<file path="src/rtl/alu_seq.sv">
// Sequential PIC-style ALU: single-cycle ops plus an optional iterative shift-add multiplier.
// Define ALU_SEQ_MUL_EN to build the MUL state and multiplier; otherwise opcode 14 acts as reserved.
module alu_seq #(
    parameter int WIDTH = 8,
    parameter int HALF  = WIDTH / 2
) (
    input  logic             clk,
    input  logic             rst,
    input  logic             in_valid,
    output logic             in_ready,
    input  logic [3:0]       op,
    input  logic [WIDTH-1:0] op_w,
    input  logic [WIDTH-1:0] op_lf,
    input  logic             c_in,
    input  logic             d,
    input  logic             dest_wr_en,
    input  logic             status_wr_en,
    output logic             out_valid,
    input  logic             out_ready,
    output logic [WIDTH-1:0] result,
    output logic [WIDTH-1:0] result_hi,
    output logic             w_wr_en,
    output logic             f_wr_en,
    output logic             z,
    output logic             dc,
    output logic             c,
    output logic             z_wr_en,
    output logic             dc_wr_en,
    output logic             c_wr_en
);

    localparam int HW = WIDTH / 2;
    localparam logic [3:0] OP_ADD    = 4'd0;
    localparam logic [3:0] OP_AND    = 4'd1;
    localparam logic [3:0] OP_CLR    = 4'd2;
    localparam logic [3:0] OP_COM    = 4'd3;
    localparam logic [3:0] OP_DEC    = 4'd4;
    localparam logic [3:0] OP_INC    = 4'd5;
    localparam logic [3:0] OP_OR     = 4'd6;
    localparam logic [3:0] OP_PASSLF = 4'd7;
    localparam logic [3:0] OP_PASSW  = 4'd8;
    localparam logic [3:0] OP_RLF    = 4'd9;
    localparam logic [3:0] OP_RRF    = 4'd10;
    localparam logic [3:0] OP_SUB    = 4'd11;
    localparam logic [3:0] OP_SWAPF  = 4'd12;
    localparam logic [3:0] OP_XOR    = 4'd13;
`ifdef ALU_SEQ_MUL_EN
    localparam logic [3:0] OP_MUL    = 4'd14;
    localparam int         CW        = $clog2(WIDTH);
`endif

    typedef enum logic [1:0] {
        ST_IDLE = 2'd0,
`ifdef ALU_SEQ_MUL_EN
        ST_MUL  = 2'd1,
`endif
        ST_HOLD = 2'd2
    } state_t;

    typedef struct packed {
        logic [WIDTH-1:0] res;
        logic             z;
        logic             dc;
        logic             c;
        logic             z_we;
        logic             dc_we;
        logic             c_we;
    } alu_res_t;

    function automatic alu_res_t alu_eval(input logic [3:0] f_op, input logic [WIDTH-1:0] w,
                                          input logic [WIDTH-1:0] lf, input logic cin);
        alu_res_t   r;
        logic [WIDTH:0] sum;
        r   = '0;
        sum = {1'b0, w} + {1'b0, lf};
        case (f_op)
            OP_ADD: begin
                r.res = sum[WIDTH-1:0];
                r.c   = sum[WIDTH];
                // a + b overflows the low half exactly when a > ~b
                r.dc  = (w[HALF-1:0] > ~lf[HALF-1:0]);
                r.z_we = 1'b1; r.dc_we = 1'b1; r.c_we = 1'b1;
            end
            OP_AND:    begin r.res = w & lf;            r.z_we = 1'b1; end
            OP_CLR:    begin r.res = '0;                r.z_we = 1'b1; end
            OP_COM:    begin r.res = ~lf;               r.z_we = 1'b1; end
            OP_DEC:    begin r.res = lf - WIDTH'(1);    r.z_we = 1'b1; end
            OP_INC:    begin r.res = lf + WIDTH'(1);    r.z_we = 1'b1; end
            OP_OR:     begin r.res = w | lf;            r.z_we = 1'b1; end
            OP_PASSLF: begin r.res = lf;                r.z_we = 1'b1; end
            OP_PASSW:  begin r.res = w;                 r.z_we = 1'b1; end
            OP_RLF:    begin r.res = {lf[WIDTH-2:0], cin}; r.c = lf[WIDTH-1]; r.c_we = 1'b1; end
            OP_RRF:    begin r.res = {cin, lf[WIDTH-1:1]}; r.c = lf[0];       r.c_we = 1'b1; end
            OP_SUB: begin
                r.res = lf - w;
                r.c   = (lf >= w);
                r.dc  = (lf[HALF-1:0] >= w[HALF-1:0]);
                r.z_we = 1'b1; r.dc_we = 1'b1; r.c_we = 1'b1;
            end
            OP_SWAPF:  r.res = {lf[HW-1:0], lf[WIDTH-1:HW]};
            OP_XOR:    begin r.res = w ^ lf;            r.z_we = 1'b1; end
            default:   r = '0;
        endcase
        r.z = r.z_we & (r.res == '0);
        return r;
    endfunction

    state_t           state, state_nx;
    logic             accept;
    alu_res_t         ev;
    logic [WIDTH-1:0] res_p1;
    logic             z_p1, dc_p1, c_p1;
    logic             z_we_p1, dc_we_p1, c_we_p1, w_we_p1, f_we_p1;

    assign ev = alu_eval(op, op_w, op_lf, c_in);

`ifdef ALU_SEQ_MUL_EN
    logic [WIDTH-1:0]   hi_p1, mcand_p1;
    logic [2*WIDTH-1:0] acc_p1, acc_nx;
    logic [WIDTH:0]     part;
    logic [CW-1:0]      cnt_p1;
    logic               st_p1, mul_last, is_mul;

    // acc holds {partial product, unconsumed multiplier bits}; one bit retired per cycle
    assign part     = {1'b0, acc_p1[2*WIDTH-1:WIDTH]} + (acc_p1[0] ? {1'b0, mcand_p1} : '0);
    assign acc_nx   = {part, acc_p1[WIDTH-1:1]};
    assign mul_last = (cnt_p1 == CW'(WIDTH - 1));
    assign is_mul   = (op == OP_MUL);
    assign result_hi = hi_p1;
`else
    assign result_hi = '0;
`endif

    always_comb begin
        state_nx = state;
        in_ready = 1'b0;
        case (state)
            ST_IDLE: in_ready = 1'b1;
            ST_HOLD: begin
                in_ready = out_ready;
                if (out_ready) state_nx = ST_IDLE;
            end
`ifdef ALU_SEQ_MUL_EN
            ST_MUL:  if (mul_last) state_nx = ST_HOLD;
`endif
            default: state_nx = ST_IDLE;
        endcase
        accept = in_valid & in_ready;
`ifdef ALU_SEQ_MUL_EN
        if (accept) state_nx = is_mul ? ST_MUL : ST_HOLD;
`else
        if (accept) state_nx = ST_HOLD;
`endif
    end

    always_ff @(posedge clk or posedge rst) begin
        if (rst) begin
            state    <= ST_IDLE;
            res_p1   <= '0;
            z_p1     <= 1'b0;
            dc_p1    <= 1'b0;
            c_p1     <= 1'b0;
            z_we_p1  <= 1'b0;
            dc_we_p1 <= 1'b0;
            c_we_p1  <= 1'b0;
            w_we_p1  <= 1'b0;
            f_we_p1  <= 1'b0;
`ifdef ALU_SEQ_MUL_EN
            hi_p1    <= '0;
            mcand_p1 <= '0;
            acc_p1   <= '0;
            cnt_p1   <= '0;
            st_p1    <= 1'b0;
`endif
        end else begin
            state <= state_nx;
            // capture stage: single-cycle results land directly in the output registers
            if (accept) begin
                w_we_p1  <= dest_wr_en & ~d;
                f_we_p1  <= dest_wr_en & d;
                res_p1   <= ev.res;
                z_p1     <= ev.z;
                dc_p1    <= ev.dc;
                c_p1     <= ev.c;
                z_we_p1  <= ev.z_we & status_wr_en;
                dc_we_p1 <= ev.dc_we & status_wr_en;
                c_we_p1  <= ev.c_we & status_wr_en;
`ifdef ALU_SEQ_MUL_EN
                hi_p1    <= '0;
                mcand_p1 <= op_lf;
                acc_p1   <= {{WIDTH{1'b0}}, op_w};
                cnt_p1   <= '0;
                st_p1    <= status_wr_en;
`endif
            end
`ifdef ALU_SEQ_MUL_EN
            else if (state == ST_MUL) begin
                acc_p1 <= acc_nx;
                cnt_p1 <= cnt_p1 + CW'(1);
                if (mul_last) begin
                    res_p1   <= acc_nx[WIDTH-1:0];
                    hi_p1    <= acc_nx[2*WIDTH-1:WIDTH];
                    z_p1     <= (acc_nx == '0);
                    dc_p1    <= 1'b0;
                    c_p1     <= |acc_nx[2*WIDTH-1:WIDTH];
                    z_we_p1  <= st_p1;
                    dc_we_p1 <= 1'b0;
                    c_we_p1  <= st_p1;
                end
            end
`endif
        end
    end

    assign out_valid = (state == ST_HOLD);
    assign result    = res_p1;
    assign z         = z_p1;
    assign dc        = dc_p1;
    assign c         = c_p1;
    assign z_wr_en   = z_we_p1 & out_valid;
    assign dc_wr_en  = dc_we_p1 & out_valid;
    assign c_wr_en   = c_we_p1 & out_valid;
    assign w_wr_en   = w_we_p1 & out_valid;
    assign f_wr_en   = f_we_p1 & out_valid;

endmodule

</file>
<file path="config.mk">
export PLATFORM = asap7
export DESIGN_NAME = alu_seq
export DESIGN_NICKNAME = d
export VERILOG_FILES = /design/src/rtl/alu_seq.sv
export SDC_FILE = /design/constraint.sdc
export NUM_CORES = 1
export LEC_CHECK = 0
export BUFFER_PORTS_ARGS = -buffer_cell BUFx2_ASAP7_75t_R
export CAP_MARGIN = 5
export CORE_MARGIN = 1.5
export CORE_UTILIZATION = 25
export CORNER = BC
export CTS_CLUSTER_DIAMETER = 40
export DETAILED_ROUTE_END_ITERATION = 12
export PLACE_DENSITY = 0.44
export SLEW_MARGIN = 20
export SYNTH_ARGS = -nofsm -noshare
export SYNTH_HDL_FRONTEND = slang
export SYNTH_SLANG_ARGS = --single-unit
</file>
<file path="constraint.sdc">
# times in ps, capacitances in fF
create_clock -name clk -period 242 [get_ports clk]
set_input_delay 12.1 -clock clk [delete_from_list [all_inputs] [get_ports clk]]
set_output_delay 12.1 -clock clk [all_outputs]
set_load 2 [all_outputs]
</file>
==> impl_metrics.csv, run 1 <==
group,metric,value,unit
power,ir_drop,1720,uV
detailed_routing,drcViolationCount,0,
logic_synthesis,ys.flop_type,"DFFASRHQNx1",
placed_design,io_buffers,45,
placed_design,dp_hpwl,1050,um
logic_synthesis,syn_area_per_cell,0.116,um2
floorplan,rows,48,
floorplan,start_util,25.4,%
logic_synthesis,synth_comb_area_leader,"compound AO/OA/AOI/OAI gates",
sta,whs,5.17,ps
clock_network,root_buffer,"BUFx4",
power,powerDensity,9150,nW/um2
detailed_routing,vias,3943,
detailed_routing,wl_per_cell,2.24,um
sta,skew,1.01,ps
sta,finalCriticalPeriod,229,ps
floorplan,core-area,169,um2
sta,hold_violations,0,
status,outcome,"complete, no violations",
power,total_power,494,uW
cells_and_area,fin_util,31.9,%
logic_synthesis,synth_top_area_share,15.0,%
detailed_routing,first_pass_iters,4,
placed_design,post-place-ws,-23.9,ps
placed_design,place_area,53.1,um2
clock_network,cts.htree.levels,1,
logic_synthesis,ys_ff_latch,17,
sta,rsz0062_at_grt,"no",
sta,clock.fmax,4.37,GHz
logic_synthesis,async_flop_share,100,%
logic_synthesis,synth-compound-area-share,34.2,%
clock_network,post-cts-setup-buffers,0,
placed_design,gp_congestion,0.596,
cells_and_area,largest_reg_flops,8,
logic_synthesis,yosys_warnings,1,
logic_synthesis,synthXorXnorAreaFrac,9.36,%
setup_path,critPathMaxFanout,3,
sta,slew_violations,0,
global_routing,grt-ovfl-total,0,
clock_network,insertion_delay,37,ps
detailed_routing,vias_per_cell,6.87,
power,power_leakage,33.3,nW
clock_network,tritoncts,"done",
logic_synthesis,synth-simple-area-share,25.3,%
cells_and_area,layout.nets,510,
clock_network,clkSinkCount,17,
logic_synthesis,postSynthCellCount,371,
cells_and_area,diodes,0,
logic_synthesis,yosys.area_share.adder,3.25,%
sta,slew_headroom,67.1,%
clock_network,clkTransAtPathRegs,14,ps
setup_path,crit_type,"in -> reg",
logic_synthesis,synth_cell_types,47,
cells_and_area,stdcell_count,574,
sta,finalSetupViolations,0,
sta,finalCritPeriodShare,94.5,%
clock_network,cts_max_path_buffers,2,
detailed_routing,routed_wl,1290,um
worst_hold_path,min_path_type,"in -> reg",
job,cap_violations,0,
sta,worst_slack,13.4,ps
logic_synthesis,yosysMostFrequentCell,"INVx1",
floorplan,dieArea,260,um2
setup_path,cp.arrival,253,ps
global_routing,grt_max_degree,18,
cells_and_area,drive_gt1_share,47.9,%
global_routing,globalRouteTotalUtil,5.88,%
detailed_routing,route.m3.wl,598,um
cells_and_area,stdcell_area,54.1,um2
detailed_routing,wl_m2,554,um
detailed_routing,drt_first_iter_violations,147,
detailed_routing,route.m4.wl,94,um
setup_path,required,267,ps
floorplan,pin_count,54,
sta,setup_tns,0,ps
logic_synthesis,synth_area,43.0,um2
logic_synthesis,yosysSeqAreaShare,15.0,%
sta,worst_pin_slew,105,ps
floorplan,fp.dieW,16.1,um
detailed_routing,drtAntennaViolNets,0,
setup_path,worstSetupStartpointType,"input pin",
cells_and_area,area_growth,25.7,%
floorplan,die_h,16.1,um
placed_design,place_inst,562,
logic_synthesis,synth.area.top_cells,"DFFASRHQNx1, XNOR2x2, AO21x1",
setup_path,critPathCaptureType,"flip-flop",
global_routing,grt_pass1_vias,3629,
logic_synthesis,yosys.area.top_type,"DFFASRHQNx1",
logic_synthesis,synth_commonest_cells,"INVx1, AO21x1, BUFx2",
global_routing,grt_pass1_wl,2000,um
clock_network,cts_buffers,3,
==> final cells by class <==
cell class,instances,area (um2)
fill,867,115
multi-input combinational,266,31.1
timing repair buffer,120,9.96
sequential,17,6.44
tap,96,2.80
inverter,46,2.29
tie,25,1.09
clock buffer,4,0.379
==> layer usage <==
layer  GRT usage, %  share of wire [%]
M2             14.7                 43
M3             11.4                 46
M4             1.03                7.3
M5             1.30                3.0
M6                0                  0
M7                0                  0
==> final timing paths <==
| check | from | slack, ps | end | cells past startpoint |
|---|---|---|---|---|
| setup / recovery | op[3] | 13 | z | 13 |
| hold / removal | out_ready | 5 | state[1] | 4 |
| setup reg to reg | state[1] | 44 | z | 7 |
| hold reg to reg | w_we_p1 | 39 | w_we_p1 | 1 |
| max in group asynchronous | rst | 215 | dc_we_p1 | 3 |
| min in group asynchronous | rst | 8 | result[4] | 3 |
==> cell families after synthesis <==
kind of cell               Yosys count
DFF                                 17
buffers and inverters               86
AOI/OAI and AO/OA                  116
adders and majority gates            9
xor gates and xnor gates            25
and+or+nand+nor                    116
other                                2
==> power by group <==
| group | total, mW | internal (mW) | switching, mW |
|---|---|---|---|
| combinational | 0.314 | 0.159 | 0.156 |
| sequential | 0.112 | 0.104 | 0.00767 |
| clock | 0.0683 | 0.0350 | 0.0333 |
| total | 0.494 | 0.298 | 0.197 |
==> critical path: stages <==
cell     delay [ps]
BUFx2            18
INVx8             6
AND4x2           31
INVx5             7
FAx1             26
INVx1            17
OR4x1            26
AO21x1           19
AOI21x1          10
OA31x2           20
OA221x2          18
AND4x1           21
AO32x2           20
==> layout by cell type (no fill, tap or decap), types with 8 or more instances in the layout <==
| master | n |
|---|---|
| AND3x1 | 14 |
| INVx1 | 38 |
| TIELOx1 | 8 |
| NAND2x1 | 22 |
| DFFASRHQNx1 | 17 |
| XNOR2x2 | 22 |
| AO221x1 | 12 |
| BUFx3 | 63 |
| AND4x1 | 12 |
| AO21x1 | 28 |
| NOR2x1 | 12 |
| OR3x1 | 11 |
| AO32x1 | 10 |
| TIEHIx1 | 17 |
| BUFx2 | 54 |
| AND2x2 | 21 |
| AOI21x1 | 9 |
| OA21x2 | 11 |
| OA211x2 | 9 |
==> what timing repair did <==
item / in CTS / in global routing
gates resized for setup: 0 / 0
endpoints found under the hold margin: 22 / 0
hold buffers: 8 / 0
(Power assumes the default switching activity.)
==> inputs of run 2 (changes only) <==
--- a/config.mk
+++ b/config.mk
@@ -5,6 +5,7 @@
 export SDC_FILE = /design/constraint.sdc
 export NUM_CORES = 1
 export LEC_CHECK = 0
+export ABC_AREA = 1
 export BUFFER_PORTS_ARGS = -buffer_cell BUFx2_ASAP7_75t_R
 export CAP_MARGIN = 5
 export CORE_MARGIN = 1.5
==> run 2 against run 1 <==
  * Routed wire length is 4.0% higher
  * Flip-flop and latch count stayed put
  * First-iteration DRC count is 63% lower
  * Sequential share of layout area is 0.87 points lower
  * Design area is 7.9% higher
  * Sequential power is 4% lower
  * Final cell count is 13% higher
  * Die area is 13% higher
  * Total power is 1.7% lower
  * Critical endpoint is now c
  * Highest routed layer unchanged
==> impl_metrics.csv, run 2 <==
group,metric,value,unit
status,outcome,"complete, no violations",
clock_network,cts_max_path_buffers,2,
sta,whs,5.06,ps
cells_and_area,final_common_cell,"NAND2x1",
sta,setup_tns,0,ps
cells_and_area,largest_reg_flops,8,
clock_network,clkTransAtPathRegs,14,ps
worst_hold_path,min_path_type,"in -> reg",
power,ir_drop,2180,uV
clock_network,cts.htree.levels,1,
logic_synthesis,synth.area.top_cells,"NAND2x1, DFFASRHQNx1, NOR2x1",
global_routing,globalRouteTotalUtil,5.43,%
placed_design,gp_congestion,0.564,
sta,rsz0062_at_grt,"no",
setup_path,crit_type,"reg -> reg",
global_routing,grt_pass1_wl,2070,um
power,total_power,486,uW
logic_synthesis,ys.flop_type,"DFFASRHQNx1",
cells_and_area,nFillCells,969,
cells_and_area,drive_gt1_share,25.8,%
sta,slew_headroom,67.0,%
logic_synthesis,yosys_warnings,1,
logic_synthesis,syn_area_per_cell,0.107,um2
detailed_routing,wl_per_cell,2.06,um
logic_synthesis,synth_cell_types,38,
floorplan,pin_count,54,
detailed_routing,routed_wl,1340,um
power,powerDensity,8330,nW/um2
logic_synthesis,ys_ff_latch,17,
setup_path,critPathMaxFanout,12,
detailed_routing,vias,3999,
detailed_routing,vias_per_cell,6.16,
logic_synthesis,synth_area,50.0,um2
sta,finalCriticalPeriod,192,ps
setup_path,slowest_stage,"DFFASRHQNx1",
sta,slew_violations,0,
setup_path,required,266,ps
sta,worst_pin_slew,106,ps
floorplan,fp.dieW,17.1,um
sta,skew,1.36,ps
logic_synthesis,synth_commonest_cells,"NAND2x1, INVx1, NOR2x1",
setup_path,max_stage_delay,63,ps
cells_and_area,diodes,0,
floorplan,die_h,17.1,um
setup_path,cp.arrival,215,ps
cells_and_area,area_growth,16.6,%
job,cap_violations,0,
floorplan,core-area,194,um2
logic_synthesis,yosysMostFrequentCell,"NAND2x1",
placed_design,place_inst,638,
global_routing,grt-ovfl-total,0,
logic_synthesis,async_flop_share,100,%
logic_synthesis,postSynthCellCount,468,
sta,clock.fmax,5.22,GHz
detailed_routing,first_pass_iters,5,
cells_and_area,layout.nets,579,
floorplan,start_util,25.8,%
detailed_routing,drtAntennaViolNets,0,
placed_design,dp_hpwl,1180,um
setup_path,critPathCaptureType,"flip-flop",
logic_synthesis,synth_top_area_share,16.1,%
clock_network,post-cts-setup-buffers,0,
setup_path,worstPathCellList,"OA21x2 > INVx1 > AO221x1 > AOI21x1 > AOI22x1",
logic_synthesis,yosys.area.top_type,"NAND2x1",
power,power_leakage,33.3,nW
detailed_routing,drt_first_iter_violations,54,
cells_and_area,stdcell_count,649,
sta,finalCritPeriodShare,79.2,%
placed_design,io_buffers,45,
sta,finalSetupViolations,0,
clock_network,root_buffer,"BUFx4",
clock_network,cts_hold_buf,7,
clock_network,clkSinkCount,17,
clock_network,cts_buffers,3,
cells_and_area,layout_common_cells,"NAND2x1, INVx1, NOR2x1",
global_routing,grt_pass1_vias,3705,
floorplan,dieArea,294,um2
clock_network,insertion_delay,38,ps
floorplan,rows,51,
global_routing,grt_max_degree,18,
detailed_routing,drcViolationCount,0,
clock_network,cts_resized,0,
setup_path,worstSetupStartpointType,"flip-flop",
clock_network,tritoncts,"done",
logic_synthesis,yosysSeqAreaShare,12.9,%
sta,hold_violations,0,
## run 2: cell types whose count changed in the layout (fill, tap and decap cells not counted), moves of 16 or more
cell / before / now
AOI21x1: 9 / 27
NAND2x1: 22 / 92
NOR2x1: 12 / 59
XNOR2x2: 22 / 2
BUFx3: 63 / 23
NAND3x1: 0 / 16
OAI21x1: 5 / 36
INVx1: 38 / 70
## run 2: layout make-up
type / count / area, um2 / share of cell area, %
Tie cell: 25 / 1.09 / 1.87
Inverter: 79 / 3.70 / 6.35
Clock buffer: 4 / 0.379 / 0.650
Timing Repair Buffer: 77 / 6.09 / 10.4
Sequential cell: 17 / 6.44 / 11.0
Multi-Input combinational cell: 345 / 37.6 / 64.5
Tap cell: 102 / 2.97 / 5.10
## run 2: stage by stage
step / setup slack (ps) / util, % / instance area (um2)
3_5_place_dp: 11.8 / 29.6 / 57.4
6_report: 50.4 / 30.1 / 58.3
4_1_cts: 48.7 / 30.1 / 58.3
2_1_floorplan: 22.2 / - / 51.0
3_3_place_gp: 11.3 / 29.6 / 57.4
5_1_grt: 41.5 / 30.1 / 58.3
## run 2: kinds of logic after synthesis
logic type	Yosys count	share of synthesized area [%]
compound gates	117	27.6
simple gates	209	41.4
buf+inv	104	11.7
fa+ha+maj	5	1.75
other cells	2	0.175
flops	17	12.9
xor+xnor	14	4.49
## run 2: path summary, 6_finish.rpt
check	startpoint	end	cells past startpoint	slack, ps
hold / removal	out_ready	state[1]	4	5
max in group asynchronous	rst	dc	3	215
hold reg to reg	c	c	1	42
min in group asynchronous	rst	result[7]	3	8
setup / recovery	state[1]	c	5	50
setup reg to reg	state[1]	c	5	50
## run 2: critical path, delay by kind of cell, from the launching register on
kind / cells / cell delay [ps]
compound gates: 4 / 77
flops: 1 / 63
buf+inv: 1 / 34
## run 2: where the power goes
| part | total, mW | internal, mW | switching, mW |
|---|---|---|---|
| Combinational | 0.311 | 0.117 | 0.195 |
| Sequential | 0.107 | 0.0987 | 0.00850 |
| Clock | 0.0673 | 0.0350 | 0.0323 |
## run 2: routing by layer
metal / up-vias / track usage [%] / routed length (um)
M1: 1608 / - / -
M2: 2208 / 14.3 / 624
M3: 164 / 10.3 / 613
M4: 19 / 0.941 / 84
M5: 0 / 0.687 / 17
M6: 0 / 0 / 0
M7: - / 0 / 0
==> inputs of run 3 (changes only) <==
==> constraint.sdc (replaced) <==
# times in ps, capacitances in fF
create_clock -name clk -period 170 [get_ports clk]
set_input_delay 8.5 -clock clk [delete_from_list [all_inputs] [get_ports clk]]
set_output_delay 8.5 -clock clk [all_outputs]
set_load 2 [all_outputs]
==> run 3 against run 2 <==
  * Flip-flop and latch count unchanged
  * Critical path type is now in -> reg
  * First-iteration DRC count down 30%
  * Clock-buffer cell count unchanged
  * Critical path depth grew 7
  * Final cell count increased by 19%
  * Clock power up 45%
  * Sequential share of layout area decreased by 1.9 points
  * Largest power group unchanged
  * Non-clock buffer count is 123 higher
  * Register-to-register slack worse by 40 ps
  * Core utilization up 6.3 points
  * Total power up 65%
  * Highest routed layer unchanged
==> impl_metrics.csv, run 3 (synthesis gave the netlist of run 2 again) <==
group,metric,value,unit
status,outcome,"complete, no violations",
detailed_routing,route.m4.wl,65,um
cells_and_area,diodes,0,
setup_path,r2r-start,"state[1]",
setup_path,max_stage_delay,27,ps
power,pwr-share-seq,18.8,%
cells_and_area,area_growth,41.2,%
global_routing,grt_pass1_vias,4229,
worst_hold_path,whs_path_depth,4,
worst_hold_path,hp-start,"out_ready",
detailed_routing,vias_per_cell,5.78,
detailed_routing,routed_wl,1420,um
power,power_leakage,44.8,nW
sta,rsz0062_at_grt,"yes",
sta,slew_violations,0,
floorplan,rows,51,
worst_hold_path,min_path_type,"in -> reg",
setup_path,rr_worst_depth,8,
clock_network,clkTransAtPathRegs,15,ps
power,ir_drop,3120,uV
floorplan,core-area,194,um2
floorplan,dieArea,294,um2
setup_path,reg2reg_setup_slack,11,ps
floorplan,pin_count,54,
power,power_frac_clock,12.1,%
setup_path,crit_type,"in -> reg",
sta,slew_headroom,66.2,%
sta,clock.fmax,6.16,GHz
detailed_routing,vias,4464,
sta,hold_violations,0,
setup_path,cp-startpoint,"op_lf[1]",
placed_design,dp_hpwl,1290,um
power,p_switching,360,uW
setup_path,worstPathCellList,"BUFx2 > BUFx3 > XNOR2x2 > NAND2x1 > OAI21x1 > BUFx3 > OA21x2 > NAND2x1 > NAND3x1 > NOR2x1 > NAND2x1 > OAI21x1",
setup_path,worstSetupStartpointType,"input pin",
placed_design,gp_congestion,0.578,
setup_path,critPathCaptureType,"flip-flop",
power,combPwrFrac,69.1,%
setup_path,crit_family,"simple AND/OR/NAND/NOR gates",
sta,finalSetupViolations,0,
detailed_routing,route.m3.wl,678,um
detailed_routing,first_pass_iters,3,
setup_path,cp_num_buf_inv,3,
sta,worst_slack,7.78,ps
setup_path,r2r-end,"z",
cells_and_area,fin_util,36.4,%
global_routing,grt_pass1_wl,2250,um
global_routing,grt_max_degree,18,
detailed_routing,wl_per_cell,1.84,um
global_routing,grt-ovfl-total,0,
clock_network,tritoncts,"done",
clock_network,cts_max_path_buffers,2,
setup_path,critPathMaxFanout,4,
cells_and_area,drive_gt1_share,41.2,%
setup_path,slowest_stage,"XNOR2x2",
detailed_routing,drt_first_iter_violations,38,
detailed_routing,drtAntennaViolNets,0,
floorplan,fp.dieW,17.1,um
setup_path,crit_top_cell,"NAND2x1",
power,p_sw_share,44.8,%
floorplan,die_h,17.1,um
sta,skew,1.66,ps
cells_and_area,layout_common_cells,"BUFx3, NAND2x1, INVx1",
placed_design,post-place-ws,-50.8,ps
clock_network,insertion_delay,38,ps
detailed_routing,drcViolationCount,0,
worst_hold_path,min_to,"state[1]",
clock_network,root_buffer,"BUFx4",
clock_network,cts_buffers,3,
setup_path,cp.arrival,187,ps
sta,finalCritPeriodShare,95.4,%
floorplan,start_util,25.8,%
detailed_routing,wl_m2,662,um
cells_and_area,largest_reg_flops,8,
clock_network,cts.htree.levels,1,
sta,finalCriticalPeriod,162,ps
setup_path,required,195,ps
job,cap_violations,0,
cells_and_area,layout.nets,702,
clock_network,clkSinkCount,17,
placed_design,io_buffers,45,
cells_and_area,final_common_cell,"BUFx3",
sta,worst_pin_slew,108,ps
global_routing,globalRouteTotalUtil,5.81,%
power,powerDensity,11400,nW/um2
power,p_int,444,uW
==> run 3: final cells by class <==
class	count	area [um2]
Sequential cell	17	6.44
Multi-Input combinational cell	345	37.9
Tap cell	102	2.97
Inverter	79	3.91
Fill cell	1037	123
Timing Repair Buffer	200	17.9
Clock buffer	4	0.379
Tie cell	25	1.09
==> run 3: metrics by stage <==
step,hold slack (ps),TNS (ps),power (mW),instances,cell area (um2)
4_1_cts,0.859,0,0.800,768,69.8
2_1_floorplan,9.81,-142,0.515,491,51.6
3_3_place_gp,24.3,-370,0.697,755,68.6
3_5_place_dp,24.6,-388,0.698,755,68.6
5_1_grt,1.32,-0.258,0.837,772,70.7
6_report,1.18,0,0.804,772,70.7
==> run 3: worst reg2reg max path, stage by stage, from the launching register on <==
cell and delay [ps]:
DFFASRHQNx1 44, OA21x2 24, OA21x2 19, NAND3x1 11
NOR3x1 13, NAND3x1 10, NOR2x1 10, NAND2x1 8
OAI21x1 9
==> run 3: how the worst max path moves through the flow <==
stage / endpoint / slack [ps] / depth (start not counted)
final: z / 8 / 12
after CTS: z / 0.5 / 14
after detailed placement: z / -51 / 13
after global routing: z / -0.3 / 14
after floorplan: z / -30 / 13
after global placement: z / -48 / 13
==> run 3: power groups by stage <==
stage / clock, mW / sequential, mW / combinational [mW]
final: 0.0973 / 0.151 / 0.555
after global routing: 0.103 / 0.152 / 0.582
after CTS: 0.0975 / 0.151 / 0.551
after detailed placement: 0 / 0.154 / 0.544
after global placement: 0 / 0.154 / 0.543
after floorplan: 0 / 0.153 / 0.362
==> run 3: layer usage <==
layer,track usage (%),part of all wire (%),up-vias
M1,-,-,1854
M5,0.687,1.2,0
M3,11.5,48,138
M2,14.9,46,2448
M4,0.915,4.6,24
M7,0,0,-
M6,0,0,0
==> run 3: what timing repair did <==
| action | 4_1_cts | 5_1_grt |
|---|---|---|
| hold buffers | 8 | 0 |
| resized for setup | 6 | 17 |
| setup buffers | 1 | 4 |
| hold endpoints to repair | 24 | 0 |
| setup endpoints to repair | 5 | 5 |
| pin swaps | 11 | 17 |
